**src/rtl/mem_loader.sv**
```systemverilog
// Boot-time loader: owns the memory port while the core is held in reset, fills a window from a
// valid/ready stream, then releases the core. Define LOADER_VERIFY_EN to add checksum readback verify.
module mem_loader #(
   parameter int ADDR_WIDTH = 16,
   parameter int DATA_WIDTH = 8,
   parameter int LEN_WIDTH  = 17,
   parameter int CHK_WIDTH  = 16
) (
   input  logic                  clk,
   input  logic                  reset_n,
   input  logic                  start,
   input  logic [ADDR_WIDTH-1:0] base_addr,
   input  logic [LEN_WIDTH-1:0]  length,
   input  logic                  s_valid,
   input  logic [DATA_WIDTH-1:0] s_data,
   output logic                  s_ready,
   output logic                  mem_sel,
   output logic [ADDR_WIDTH-1:0] mem_addr,
   output logic [DATA_WIDTH-1:0] mem_din,
   output logic                  mem_we,
   input  logic [DATA_WIDTH-1:0] mem_dout,
   output logic                  core_reset_n,
   output logic                  busy,
   output logic                  done,
   output logic                  error
);
   localparam logic [2:0] S_IDLE   = 3'd0;
   localparam logic [2:0] S_LOAD   = 3'd1;
   localparam logic [2:0] S_VERIFY = 3'd2;
   localparam logic [2:0] S_CHECK  = 3'd3;
   localparam logic [2:0] S_DONE   = 3'd4;
   localparam logic [2:0] S_ERROR  = 3'd5;
   localparam logic [LEN_WIDTH-1:0] LEN_ONE = {{(LEN_WIDTH-1){1'b0}}, 1'b1};
`ifdef LOADER_VERIFY_EN
   localparam logic [2:0] S_POST_LOAD = S_VERIFY;
`else
   localparam logic [2:0] S_POST_LOAD = S_LOAD;
`endif

   logic [2:0]            state_q, state_d;
   logic [ADDR_WIDTH-1:0] base_q, base_d;
   logic [LEN_WIDTH-1:0]  len_q, len_d;
   logic [LEN_WIDTH-1:0]  cnt_q, cnt_d;
   logic                  s_ready_q, s_ready_d;
   logic                  mem_sel_q, mem_sel_d;
   logic [ADDR_WIDTH-1:0] mem_addr_q, mem_addr_d;
   logic [DATA_WIDTH-1:0] mem_din_q, mem_din_d;
   logic                  mem_we_q, mem_we_d;
   logic                  core_rst_n_q, core_rst_n_d;
   logic                  busy_q, busy_d;
   logic                  done_q, done_d;
   logic                  error_q, error_d;
   logic                  beat_s;
   logic [ADDR_WIDTH-1:0] cur_addr_s;
`ifdef LOADER_VERIFY_EN
   logic [CHK_WIDTH-1:0]  wr_sum_q, wr_sum_d;
   logic [CHK_WIDTH-1:0]  rd_sum_q, rd_sum_d;
   logic [CHK_WIDTH-1:0]  rd_sum_next_s;
   logic                  rd_issue_q, rd_issue_d;
   logic                  rd_valid_q, rd_valid_d;
`else
   logic                  unused_dout_s;
   assign unused_dout_s = ^mem_dout;
`endif

   // Next-state, datapath and output decode.
   always_comb begin
      state_d    = state_q;
      base_d     = base_q;
      len_d      = len_q;
      cnt_d      = cnt_q;
      s_ready_d  = 1'b0;
      mem_addr_d = mem_addr_q;
      mem_din_d  = mem_din_q;
      mem_we_d   = 1'b0;
      beat_s     = s_valid & s_ready_q;
      cur_addr_s = base_q + cnt_q[ADDR_WIDTH-1:0];
`ifdef LOADER_VERIFY_EN
      wr_sum_d      = wr_sum_q;
      rd_issue_d    = 1'b0;
      rd_valid_d    = rd_issue_q;
      // Read data lands one cycle after its address, so the final word is folded in during CHECK.
      rd_sum_next_s = rd_sum_q + (rd_valid_q ? CHK_WIDTH'(mem_dout) : {CHK_WIDTH{1'b0}});
      rd_sum_d      = rd_sum_next_s;
`endif
      case (state_q)
         S_IDLE, S_DONE, S_ERROR: begin
            if (start) begin
               base_d = base_addr;
               len_d  = length;
               cnt_d  = {LEN_WIDTH{1'b0}};
`ifdef LOADER_VERIFY_EN
               wr_sum_d = {CHK_WIDTH{1'b0}};
               rd_sum_d = {CHK_WIDTH{1'b0}};
`endif
               if (length == {LEN_WIDTH{1'b0}}) begin
                  state_d = S_DONE;
               end else begin
                  state_d   = S_LOAD;
                  s_ready_d = 1'b1;
               end
            end else begin
               state_d = state_q;
            end
         end
         S_LOAD: begin
            if (beat_s) begin
               mem_addr_d = cur_addr_s;
               mem_din_d  = s_data;
               mem_we_d   = 1'b1;
`ifdef LOADER_VERIFY_EN
               wr_sum_d = wr_sum_q + CHK_WIDTH'(s_data);
`endif
               if (cnt_q == len_q - LEN_ONE) begin
                  cnt_d   = {LEN_WIDTH{1'b0}};
                  state_d = S_POST_LOAD;
               end else begin
                  cnt_d     = cnt_q + LEN_ONE;
                  s_ready_d = 1'b1;
               end
            end else if (s_ready_q) begin
               s_ready_d = 1'b1;
            end else begin
               // Last write has drained; without verify the core can be released now.
               state_d = S_DONE;
            end
         end
`ifdef LOADER_VERIFY_EN
         S_VERIFY: begin
            if (cnt_q != len_q) begin
               mem_addr_d = cur_addr_s;
               cnt_d      = cnt_q + LEN_ONE;
               rd_issue_d = 1'b1;
            end else begin
               state_d = S_CHECK;
            end
         end
         S_CHECK: begin
            state_d = (wr_sum_q == rd_sum_next_s) ? S_DONE : S_ERROR;
         end
`endif
         default: begin
            state_d = S_IDLE;
         end
      endcase
      busy_d       = (state_d == S_LOAD) || (state_d == S_VERIFY) || (state_d == S_CHECK);
      done_d       = (state_d == S_DONE);
`ifdef LOADER_VERIFY_EN
      error_d      = (state_d == S_ERROR);
`else
      error_d      = 1'b0;
`endif
      core_rst_n_d = (state_d == S_DONE);
      mem_sel_d    = (state_d != S_DONE);
   end

   // Control state and registered outputs.
   always_ff @(posedge clk or negedge reset_n) begin
      if (!reset_n) begin
         state_q      <= S_IDLE;
         base_q       <= {ADDR_WIDTH{1'b0}};
         len_q        <= {LEN_WIDTH{1'b0}};
         cnt_q        <= {LEN_WIDTH{1'b0}};
         s_ready_q    <= 1'b0;
         mem_sel_q    <= 1'b1;
         mem_addr_q   <= {ADDR_WIDTH{1'b0}};
         mem_din_q    <= {DATA_WIDTH{1'b0}};
         mem_we_q     <= 1'b0;
         core_rst_n_q <= 1'b0;
         busy_q       <= 1'b0;
         done_q       <= 1'b0;
         error_q      <= 1'b0;
      end else begin
         state_q      <= state_d;
         base_q       <= base_d;
         len_q        <= len_d;
         cnt_q        <= cnt_d;
         s_ready_q    <= s_ready_d;
         mem_sel_q    <= mem_sel_d;
         mem_addr_q   <= mem_addr_d;
         mem_din_q    <= mem_din_d;
         mem_we_q     <= mem_we_d;
         core_rst_n_q <= core_rst_n_d;
         busy_q       <= busy_d;
         done_q       <= done_d;
         error_q      <= error_d;
      end
   end

`ifdef LOADER_VERIFY_EN
   // Checksum accumulators and the read-return pipeline.
   always_ff @(posedge clk or negedge reset_n) begin
      if (!reset_n) begin
         wr_sum_q   <= {CHK_WIDTH{1'b0}};
         rd_sum_q   <= {CHK_WIDTH{1'b0}};
         rd_issue_q <= 1'b0;
         rd_valid_q <= 1'b0;
      end else begin
         wr_sum_q   <= wr_sum_d;
         rd_sum_q   <= rd_sum_d;
         rd_issue_q <= rd_issue_d;
         rd_valid_q <= rd_valid_d;
      end
   end
`endif

   assign s_ready      = s_ready_q;
   assign mem_sel      = mem_sel_q;
   assign mem_addr     = mem_addr_q;
   assign mem_din      = mem_din_q;
   assign mem_we       = mem_we_q;
   assign core_reset_n = core_rst_n_q;
   assign busy         = busy_q;
   assign done         = done_q;
   assign error        = error_q;
endmodule

```
**config.mk**
```make
export PLATFORM = ihp-sg13g2
export DESIGN_NAME = mem_loader
export DESIGN_NICKNAME = d
export VERILOG_FILES = /design/src/rtl/mem_loader.sv
export SDC_FILE = /design/constraint.sdc
export NUM_CORES = 1
export LEC_CHECK = 0
export BUFFER_PORTS_ARGS = -buffer_cell sg13g2_buf_2
export CAP_MARGIN = 20
export CORE_UTILIZATION = 40
export CTS_BUF_LIST = sg13g2_buf_8
export CTS_CLUSTER_SIZE = 7
export DETAILED_ROUTE_END_ITERATION = 7
export PLACE_DENSITY_LB_ADDON = 0.08
export SYNTH_ARGS = -nofsm -noshare
export SYNTH_HDL_FRONTEND = slang
export SYNTH_SLANG_ARGS = --single-unit
export TNS_END_PERCENT = 20
```
**constraint.sdc**
```tcl
create_clock -name clk -period 2.2 [get_ports clk]
set_input_delay 0.11 -clock clk [delete_from_list [all_inputs] [get_ports clk]]
set_output_delay 0.11 -clock clk [all_outputs]
set_load 0.02 [all_outputs]
```
Word-level counts from Yosys, hierarchy flattened
Index checks and enable logic that the tools add are counted.
{"block": "totals", "input_bits": 53, "word_cells": 53, "ff_bits": 82}
{"block": "classes", "addsub": 3, "muxes": 18, "n_eq_ne": 11, "bitwise_logic": 1, "n_reduce_logical": 9}
{"cell": "$mux 17", "count": 3}
{"cell": "$pmux 17 s2", "count": 1}
{"cell": "$add 17x1->17 const B", "count": 1}
{"cell": "$eq 17x17->1", "count": 1}
{"cell": "$logic_not 17->1", "count": 1}
{"cell": "$sub 17x1->17 const B", "count": 1}
{"cell": "$add 16x16->16", "count": 1}
{"cell": "$mux 3", "count": 5}
{"cell": "$eq 3x3->1 const B", "count": 3}
{"cell": "$mux 1", "count": 7}
{"cell": "$eq 3x1->1 const B", "count": 2}
{"cell": "$eq 3x2->1 const B", "count": 2}
{"cell": "$pmux 3 s2", "count": 1}
{"cell": "$ne 2x2->1 const B", "count": 2}
{"cell": "$reduce_and 2->1", "count": 2}
{"cell": "$logic_not 3->1", "count": 1}
{"cell": "$ne 3x3->1 const B", "count": 1}
{"cell": "$reduce_and 3->1", "count": 1}
{"cell": "$reduce_or 3->1", "count": 1}
{"cell": "$logic_or 1x1->1", "count": 2}
{"cell": "$pmux 1 s2", "count": 1}
{"cell": "$reduce_bool 2->1", "count": 1}
{"cell": "$and 1x1->1", "count": 1}

Depth between registers and ports, before layout
Gate-level depths: netlist (run 1).
{"block": "logic_depth", "word_depth": 8, "depth_mapped": 13}

Worst setup path before layout (run 1)
No wires, ideal clock.
{"block": "synth_path", "path_kind": "reg-to-reg", "from": "reg len_q[1]", "to": "reg cnt_q[12]", "n_path_buf": 2, "stages_incl_launch_ff": 13, "arrival_ps": 1731, "path_slack_ps": 350, "setup_ps": 119, "path_cell_list": "dfrbpq_1 > or4_1 > nor4_2 > nand2_2 > or4_1 > o21ai_1 > a22oi_1 > or4_1 > a221oi_1 > buf_8 > a21o_2 > buf_8 > nor2_2"}
{"block": "synth_between", "elab_chain_cells": 5}
{"item": "start: declaration", "line": "42", "source": "logic [LEN_WIDTH-1:0] len_q, len_d;"}
{"item": "start signal: assignment", "line": "162", "source": "len_q <= {LEN_WIDTH{1'b0}};"}
{"item": "start signal: assignment", "line": "176", "source": "len_q <= len_d;"}
{"item": "$sub 17x1->17", "line": "114", "source": "if (cnt_q == len_q - LEN_ONE) begin"}
{"item": "$eq 17x17->1", "line": "114"}
{"item": "$mux 17", "line": "114"}
{"item": "$mux 17", "line": "107", "source": "if (beat_s) begin"}
{"item": "$pmux 17 s2", "line": "86", "source": "case (state_q)"}
{"item": "end signal: assignment", "line": "163", "source": "cnt_q <= {LEN_WIDTH{1'b0}};"}
{"item": "end signal: assignment", "line": "177", "source": "cnt_q <= cnt_d;"}
{"item": "end: declaration", "line": "43", "source": "logic [LEN_WIDTH-1:0] cnt_q, cnt_d;"}
Every way passes these cells. The select of a mux whose other input is x is not followed.
A chain may end at the register's enable or synchronous reset.

Worst setup path in the final report (run 1)
{"block": "layout_path", "from": "reg len_q[2]", "to": "reg cnt_q[2]"}
The elaborated chain is that of the path after synthesis.

==> results of run 1 <==
-- state kept, by name, summed over array words and instances (netlist names) --
signal,flops
state_q,2
mem_sel,1
mem_addr,16
mem_we,1
base_q,16
done,1
busy,1
mem_din,8
s_ready,1
cnt_q,17
len_q,17
-- metal layers --
layer   up-vias  wire [um]
Metal3       16       6594
Metal4        0         65
Metal2     1533       7454
Metal1     1907          -
Metal5        -          0
-- layout by cell type (no fill, tap or decap), drive strengths merged, types with 13 or more instances in the layout --
| master | instances |
|---|---|
| inv | 32 |
| a21oi | 20 |
| dfrbpq | 81 |
| xnor2 | 41 |
| nand2b | 13 |
| mux2 | 42 |
| buf | 135 |
| o21ai | 40 |
| nor2 | 38 |
| nand2 | 40 |
-- cell families after synthesis --
kind of cell    Yosys count  share of synthesized area, %
compound gates           81                         9.803
xor+xnor                 53                         9.323
buf+inv                  50                         4.640
mux                      42                         9.235
other cells               1                       0.08795
flops                    81                         48.09
simple gates            167                         18.82
-- power breakdown --
part,switching (W),total (W),internal [W]
registers,0.0000607,0.00214,0.00208
clock network,0.000409,0.000992,0.000583
logic,0.000195,0.000370,0.000175
-- area by class of cell --
type | instances | area (um2) | area share [%]
Timing Repair Buffer | 118 | 1012 | 10.71
Sequential cell | 81 | 3968 | 41.96
Clock inverter | 15 | 81.65 | 0.8634
Tie cell | 1 | 7.258 | 0.07675
Clock buffer | 17 | 401.0 | 4.240
Inverter | 17 | 92.53 | 0.9785
Multi-Input combinational cell | 343 | 3894 | 41.17
-- timing repair --
action,CTS,global route
hold buffers,0,0
setup endpoints to repair,0,9
setup buffers,0,3
resized for setup,0,1
-- per-stage QoR --
stage               std cells  hold slack [ns]
CTS                       589          0.02723
floorplan                 475           0.1915
global placement          557           0.2713
finish                    592          0.04360
global route              592          0.01460
detailed placement        557           0.2748
-- final timing paths --
| path | start | to | slack (ns) | cells after the start |
|---|---|---|---|---|
| max in group asynchronous | reset_n | base_q[0] | 1.42 | 4 |
| worst max-delay path | len_q[2] | cnt_q[2] | 0.19 | 13 |
| min in group asynchronous | reset_n | cnt_q[12] | 0.12 | 1 |
| worst min register to register | mem_addr[5] | mem_addr[5] | 0.28 | 2 |
| worst min-delay path | base_addr[11] | base_q[11] | 0.04 | 3 |
| worst max register to register | len_q[2] | cnt_q[2] | 0.19 | 13 |
-- critical path, stage by stage (launching register included) --
cell and delay (ns):
dfrbpq_1 0.20, or4_1 0.25, or2_1 0.15, or2_1 0.11, o21ai_1 0.10, a22oi_1 0.09, or4_1 0.22, or4_1 0.20
a221oi_1 0.11, buf_2 0.14, buf_2 0.13, o21ai_1 0.08, a22oi_1 0.09, nor2_1 0.04
==> out/metrics.yaml, run 1 <==
rsz0062_at_grt: "false"
rows: 37
nWellTaps: 0
grt_pass1_wl_um: 22880
synth_area_leaders: "dfrbpq_1 (48%), mux2_1 (9.2%), xnor2_1 (7.2%), o21ai_1 (4.4%), nand2_1 (3.3%)"
cp-start-kind: "register"
utilization_pct: 47.27
synth_area_per_cell_um2: 17.37
tightest_slew_ns: 0.2329
place_hpwl_um: 11140
num_vias: 3456
status: "finished with violations"
routabilityCongestion: 0.5163
place_ws_ns: 0.1524
die-area_mm2: 0.03191
grt_usage_pct: 6.262
clock.fmax_mhz: 496.8
cts_root_buffer: "buf_8"
crit_required_ns: 2.31
final_area_mm2: 0.009457
yosysMostFrequentCell: "dfrbpq_1"
synth_top_area_cell: "dfrbpq_1"
relSlewSlack_pct: 90.71
drive_above_1_share_pct: 19.43
antenna_cells: 0
grt_max_degree: 17
ys_warn_count: 1
period_minus_slack_ns: 2.013
grt_pass1_vias: 3755
final.fill_count: 1208
drt_iter0_drc: 111
drtPass1Iterations: 4
setup_slack_ns: 0.1869
slew_violations: 0
ys_ff_latch: 81
syn2layout_area_growth_pct: 14.60
metal2_usage_pct: 14.56
design.core.area_mm2: 0.02001
antenna_found_initial: 0
synth_top_cell_area_share_pct: 48.09
hold_viol_final: 0
p_total_w: 0.003499
drv_fanout: 1
cp_max_fo: 7
final.setup.tns_ns: 0
h-tree-depth: 4
maxCapViolations: 0
grt.busiest_layer: "Metal2"
synthTopCellsByCount: "dfrbpq_1 (81), mux2_1 (42), xnor2_1 (41)"
synthesis.instances: 475
skew_ns: 0.01289
post-route-period-util_pct: 91.50
ioPinCount: 84
power_density_mw_per_mm2: 370.0
cts_buffers: 17
cp-end-kind: "register"
yosysUniqueCellTypes: 37
gr-total-overflow: 0
violations: "max-fanout violations"
grtUsagemetal4_pct: 0
clk_pin_slew_worst_paths_ns: 0.03
die_h_um: 178.6
syn_nets: 528
port_buffers: 74
start_util_pct: 41.25
wl_per_cell_um: 23.84
cts_tree: "done"
drt-total-wl_um: 14110
ys_seq_area_share_pct: 48.09
grt.metal3_usage_pct: 10.82
clk_latency_ns: 0.23
power.leakage_nw: 702.6
clkSinkCount: 81
critPathArrivalTime_ns: 2.13
synth_ff_type: "dfrbpq_1"
place_area_mm2: 0.008950
drc_errors: 0
crit_type: "reg -> reg"
setup_viol_count_final: 0
hold_path.class: "in -> reg"
routed_via_density: 5.838
cts_buffer_depth: 2
netlist_area_mm2: 0.008252
ir_worst_vdd_uv: 8466
ant_nets: 0
finish.net_count: 632
die_x_um: 178.6
No activity file was read; power rests on OpenSTA's default activity.
==> run 2: changes to the inputs <==
==> constraint.sdc (replaced) <==
create_clock -name clk -period 1.8 [get_ports clk]
set_input_delay 0.09 -clock clk [delete_from_list [all_inputs] [get_ports clk]]
set_output_delay 0.09 -clock clk [all_outputs]
set_load 0.02 [all_outputs]
==> run 2 against run 1 <==
Compared with the run above: the flow finishes with violations (max-fanout violations, negative setup slack); sequential power increased by 22%; clock-buffer cell count is the same; first-iteration DRC count rose by 2.7%; flip-flop and latch count stayed put; via count rose by 3.6%; clock power increased by 22%; global-route usage up 0.25 points; critical path depth grew 2; design area increased by 3.7%; register-to-register slack got worse by 0.26 ns; critical endpoint is now cnt_q[3].
==> out/metrics.yaml, run 2 (synthesis gave the netlist of run 1 again) <==
status: "finished with violations"
violations: "max-fanout violations, negative setup slack"
period_minus_slack_ns: 1.876
cp_max_fo: 7
regToRegSetupSlack_ns: -0.08
crit_type: "reg -> reg"
final_common_cell: "buf_2"
grt_pass1_vias: 3898
ioPinCount: 84
endpoint: "cnt_q[3]"
setup_slack_ns: -0.07636
die_x_um: 178.6
drive_above_1_share_pct: 19.78
design.core.area_mm2: 0.02001
rsz0062_at_grt: "true"
maxCapViolations: 0
cts_tree: "done"
finish.net_count: 672
place_hpwl_um: 11580
hold_viol_final: 0
drc_errors: 0
drt_iter0_drc: 114
grt_usage_pct: 6.515
final_cell_mix: "buf_2 (80), dfrbpq_1 (77), buf_1 (73)"
slew_violations: 0
clk_latency_ns: 0.24
rows: 37
metal3_length_um: 6778
wl_per_cell_um: 23.07
drv_fanout: 1
h-tree-depth: 4
nWellTaps: 0
clock.fmax_mhz: 532.9
cts_buffer_depth: 2
gr-total-overflow: 0
clkSinkCount: 81
cp-end-kind: "register"
start_util_pct: 41.25
post-route-period-util_pct: 104.2
grt_max_degree: 17
routabilityCongestion: 0.5128
ir_worst_vdd_uv: 13940
reg2regPathDepth: 15
skew_ns: 0.01218
cp-start-kind: "register"
ant_nets: 0
cts_buffers: 17
antenna_found_initial: 0
setup_viol_count_final: 18
final.fill_count: 1186
r2r_end: "cnt_q[3]"
wl_metal4_um: 157
final.setup.tns_ns: -0.7353
port_buffers: 74
grt_pass1_wl_um: 24040
cp-startpoint: "len_q[3]"
die_h_um: 178.6
drt-total-wl_um: 14580
p_total_w: 0.004304
r2r_start: "len_q[3]"
routed_via_density: 5.668
cts_root_buffer: "buf_8"
power.leakage_nw: 687.1
die-area_mm2: 0.03191
power_density_mw_per_mm2: 439.0
relSlewSlack_pct: 90.55
clk_pin_slew_worst_paths_ns: 0.03
reg_top3: "cnt_q x17, len_q x17"
hold_path.class: "in -> reg"
tightest_slew_ns: 0.2368
num_vias: 3582
syn2layout_area_growth_pct: 18.82
antenna_cells: 0
drtPass1Iterations: 4
wl_metal2_um: 7644
crit_required_ns: 1.90
critPathArrivalTime_ns: 1.98
==> run 2: timing repair <==
item                                   4_1_cts  5_1_grt
setup buffers                                1        3
setup endpoints to repair                   12       24
hold buffers                                 0        2
pin swaps                                   14       16
endpoints found under the hold margin        0        2
resized for setup                            4        3
==> run 2: worst max-delay path: stages (launching register included) <==
cell and delay (ns):
dfrbpq_1 0.17, or4_1 0.24, nor4_2 0.14, nand2_2 0.11, buf_1 0.08, o21ai_1 0.10
buf_1 0.10, buf_1 0.07, o21ai_1 0.06, a22oi_1 0.08, or4_1 0.10, a221oi_1 0.04
buf_2 0.11, buf_8 0.09, or4_1 0.18, a21oi_1 0.07
==> run 2: cell type report <==
type	instances	area (um2)	area share (%)
Clock buffer	17	401.0	4.090
Sequential cell	81	3975	40.54
Multi-Input combinational cell	343	3897	39.75
Timing Repair Buffer	158	1350	13.77
Inverter	17	92.53	0.9437
Tie cell	1	7.258	0.07402
Clock inverter	15	81.65	0.8327
==> run 2: report_power, final <==
part	internal (W)	switching, W
logic	0.000231	0.000245
registers	0.00254	0.0000712
clock network	0.000712	0.000500
==> run 2: worst min path at each step <==
stage | start | endpoint | slack [ns] | cells past startpoint
after floorplan | start | state_q[0] | 0.17 | 1
after global placement | base_addr[13] | base_q[13] | 0.25 | 3
after detailed placement | base_addr[11] | base_q[11] | 0.25 | 3
after CTS | base_addr[11] | base_q[11] | 0.001 | 3
after global routing | base_addr[8] | base_q[8] | 0.005 | 3
final | base_addr[8] | base_q[8] | 0.03 | 3
==> run 2: per-stage QoR <==
stage	hold slack [ns]	setup slack [ns]	util, %	cells	area [um2]
after floorplan	0.1715	0.01579	-	475	8254
after global placement	0.2523	-0.03192	46.16	594	9235
after detailed placement	0.2541	-0.06780	46.16	594	9235
after CTS	0.001191	-0.05667	48.70	627	9743
after global routing	0.005394	-0.2121	49.01	632	9805
final	0.02843	-0.07636	49.01	632	9805
==> run 2: layer usage <==
layer / up-vias / GRT usage (%) / part of all wire (%)
Metal1: 1984 / - / -
Metal2: 1563 / 15.24 / 52
Metal3: 35 / 11.19 / 46
Metal4: 0 / 0 / 1.1
Metal5: - / 0 / 0
==> run 3: changes to the inputs <==
==> constraint.sdc (replaced) <==
create_clock -name clk -period 1.7 [get_ports clk]
set_input_delay 0.085 -clock clk [delete_from_list [all_inputs] [get_ports clk]]
set_output_delay 0.085 -clock clk [all_outputs]
set_load 0.02 [all_outputs]
==> run 3 against run 2 <==
Compared with the run above: total power grew 6.5%; sequential share of layout area shrank 0.57 points; critical endpoint is now cnt_q[5]; the flow still finishes with violations (max-fanout violations, negative setup slack); clock power grew 7%; maximum frequency grew 1.1%; critical path depth shrank 1.
==> out/metrics.yaml, run 3 (synthesis gave the netlist of run 1 again) <==
power.leakage_nw: 681.6
design.core.area_mm2: 0.02001
drtPass1Iterations: 4
ant_nets: 0
path_buf_inv: 3
hold_viol_final: 0
final.setup.tns_ns: -2.382
cts_tree: "done"
num_vias: 3643
cts_buffer_depth: 2
wl_metal2_um: 7719
critPathTopFamily: "simple AND/OR/NAND/NOR gates"
reg_top3: "cnt_q x17, len_q x17"
power_density_mw_per_mm2: 461.0
setup_viol_count_final: 19
drv_fanout: 1
gr-total-overflow: 0
cp-start-kind: "register"
period_minus_slack_ns: 1.856
p_total_w: 0.004584
grt_usage_pct: 6.590
clock.fmax_mhz: 538.9
slowest_delay_ns: 0.25
die_x_um: 178.6
rows: 37
drc_errors: 0
ir_worst_vdd_uv: 10450
port_buffers: 74
skew_ns: 0.003390
syn2layout_area_growth_pct: 20.51
drive_above_1_share_pct: 19.91
clkSinkCount: 81
die-area_mm2: 0.03191
relSlewSlack_pct: 90.47
grt_pass1_wl_um: 23970
stdcell_count: 648
path_common_cell: "or4_1"
cp-end-kind: "register"
h-tree-depth: 4
final_common_cell: "buf_1"
routed_via_density: 5.622
tightest_slew_ns: 0.2390
clk_pin_slew_worst_paths_ns: 0.03
drt-total-wl_um: 14880
die_h_um: 178.6
ioPinCount: 84
status: "finished with violations"
clk_latency_ns: 0.23
antenna_cells: 0
rsz0062_at_grt: "true"
violations: "max-fanout violations, negative setup slack"
antenna_found_initial: 0
grt_max_degree: 17
final_cell_mix: "buf_1 (87), buf_2 (82), dfrbpq_1 (77)"
dpl.cell_count: 613
hold_path.class: "in -> reg"
maxCapViolations: 0
setup_slack_ns: -0.1556
finish.net_count: 688
drt_iter0_drc: 127
cp_max_fo: 8
crit_type: "reg -> reg"
crit_chain: "or4_1 -> nor4_2 -> nand2_2 -> buf_1 -> or4_1 -> o21ai_1 -> a22oi_1 -> or4_1 -> a221oi_1 -> buf_2 -> buf_8 -> nor2b_1 -> o21ai_1 -> a21oi_1"
cts_root_buffer: "buf_8"
place_hpwl_um: 11840
critPathArrivalTime_ns: 1.96
nWellTaps: 0
final.fill_count: 1179
routabilityCongestion: 0.5081
wl_metal4_um: 123
grt_pass1_vias: 3882
cts_buffers: 17
start_util_pct: 41.25
slowest_stage: "or4_1"
crit_required_ns: 1.80
post-route-period-util_pct: 109.2
metal3_length_um: 7032
wl_per_cell_um: 22.96
slew_violations: 0
run 3: changes by cell type in the layout (fill, tap and decap cells not counted), sizes merged:
| cell | previous run | this run |
|---|---|---|
| buf | 173 | 189 |
run 3: layer usage:
| metal | vias to the layer above | part of all wire [%] | GRT usage [%] |
|---|---|---|---|
| Metal5 | - | 0 | 0 |
| Metal4 | 0 | 0.83 | 0 |
| Metal3 | 26 | 47 | 11.20 |
| Metal2 | 1607 | 52 | 15.57 |
| Metal1 | 2010 | - | - |
run 3: worst reg2reg max path, stage delays in order, from the launching register on:
cell	delay, ns
dfrbpq_1	0.18
or4_1	0.25
nor4_2	0.14
nand2_2	0.10
buf_1	0.09
or4_1	0.16
o21ai_1	0.04
a22oi_1	0.08
or4_1	0.20
a221oi_1	0.10
buf_2	0.13
buf_8	0.09
nor2b_1	0.03
o21ai_1	0.08
a21oi_1	0.07
run 3: final timing paths:
path	start	depth (start not counted)	slack [ns]	endpoint
worst max-delay path	len_q[3]	14	-0.16	cnt_q[5]
worst min-delay path	base_addr[13]	3	0.02	base_q[13]
worst max register to register	len_q[3]	14	-0.16	cnt_q[5]
worst min register to register	mem_addr[4]	2	0.28	mem_addr[4]
max in group asynchronous	reset_n	3	1.07	mem_addr[11]
min in group asynchronous	reset_n	1	0.11	cnt_q[3]
run 3: repair_timing:
item                                    in CTS  in global routing
pin swaps                                   25                  9
setup buffers                                1                  0
hold endpoints to repair                     0                  2
hold buffers                                 0                  2
endpoints found under the setup margin      23                 25
resized for setup                            5                  6
run 3: stage by stage:
step	utilization [%]	area, um2	hold slack (ns)	setup WS, ns
6_report	49.71	9945	0.01781	-0.1556
5_1_grt	49.71	9945	0.01011	-0.3042
4_1_cts	49.46	9896	0.002251	-0.2021
3_5_place_dp	46.90	9382	0.2491	-0.1959
3_3_place_gp	46.90	9382	0.2461	-0.1568
2_1_floorplan	-	8254	0.1665	-0.08233
run 3: cell type report:
| cell class | count | area [um2] | share of cell area (%) |
|---|---|---|---|
| tie cells | 1 | 7.258 | 0.07298 |
| flip-flops and latches | 81 | 3975 | 39.97 |
| multi-input cells | 343 | 3908 | 39.30 |
| clock inverters | 15 | 81.65 | 0.8210 |
| clock buffers | 17 | 401.0 | 4.032 |
| inverters | 17 | 92.53 | 0.9305 |
| repair buffers | 174 | 1479 | 14.87 |
run 3: report_power, final:
part	total, W	internal [W]	switching, W
clock network	0.00129	0.000754	0.000532
registers	0.00276	0.00269	0.0000721
logic	0.000534	0.000258	0.000275
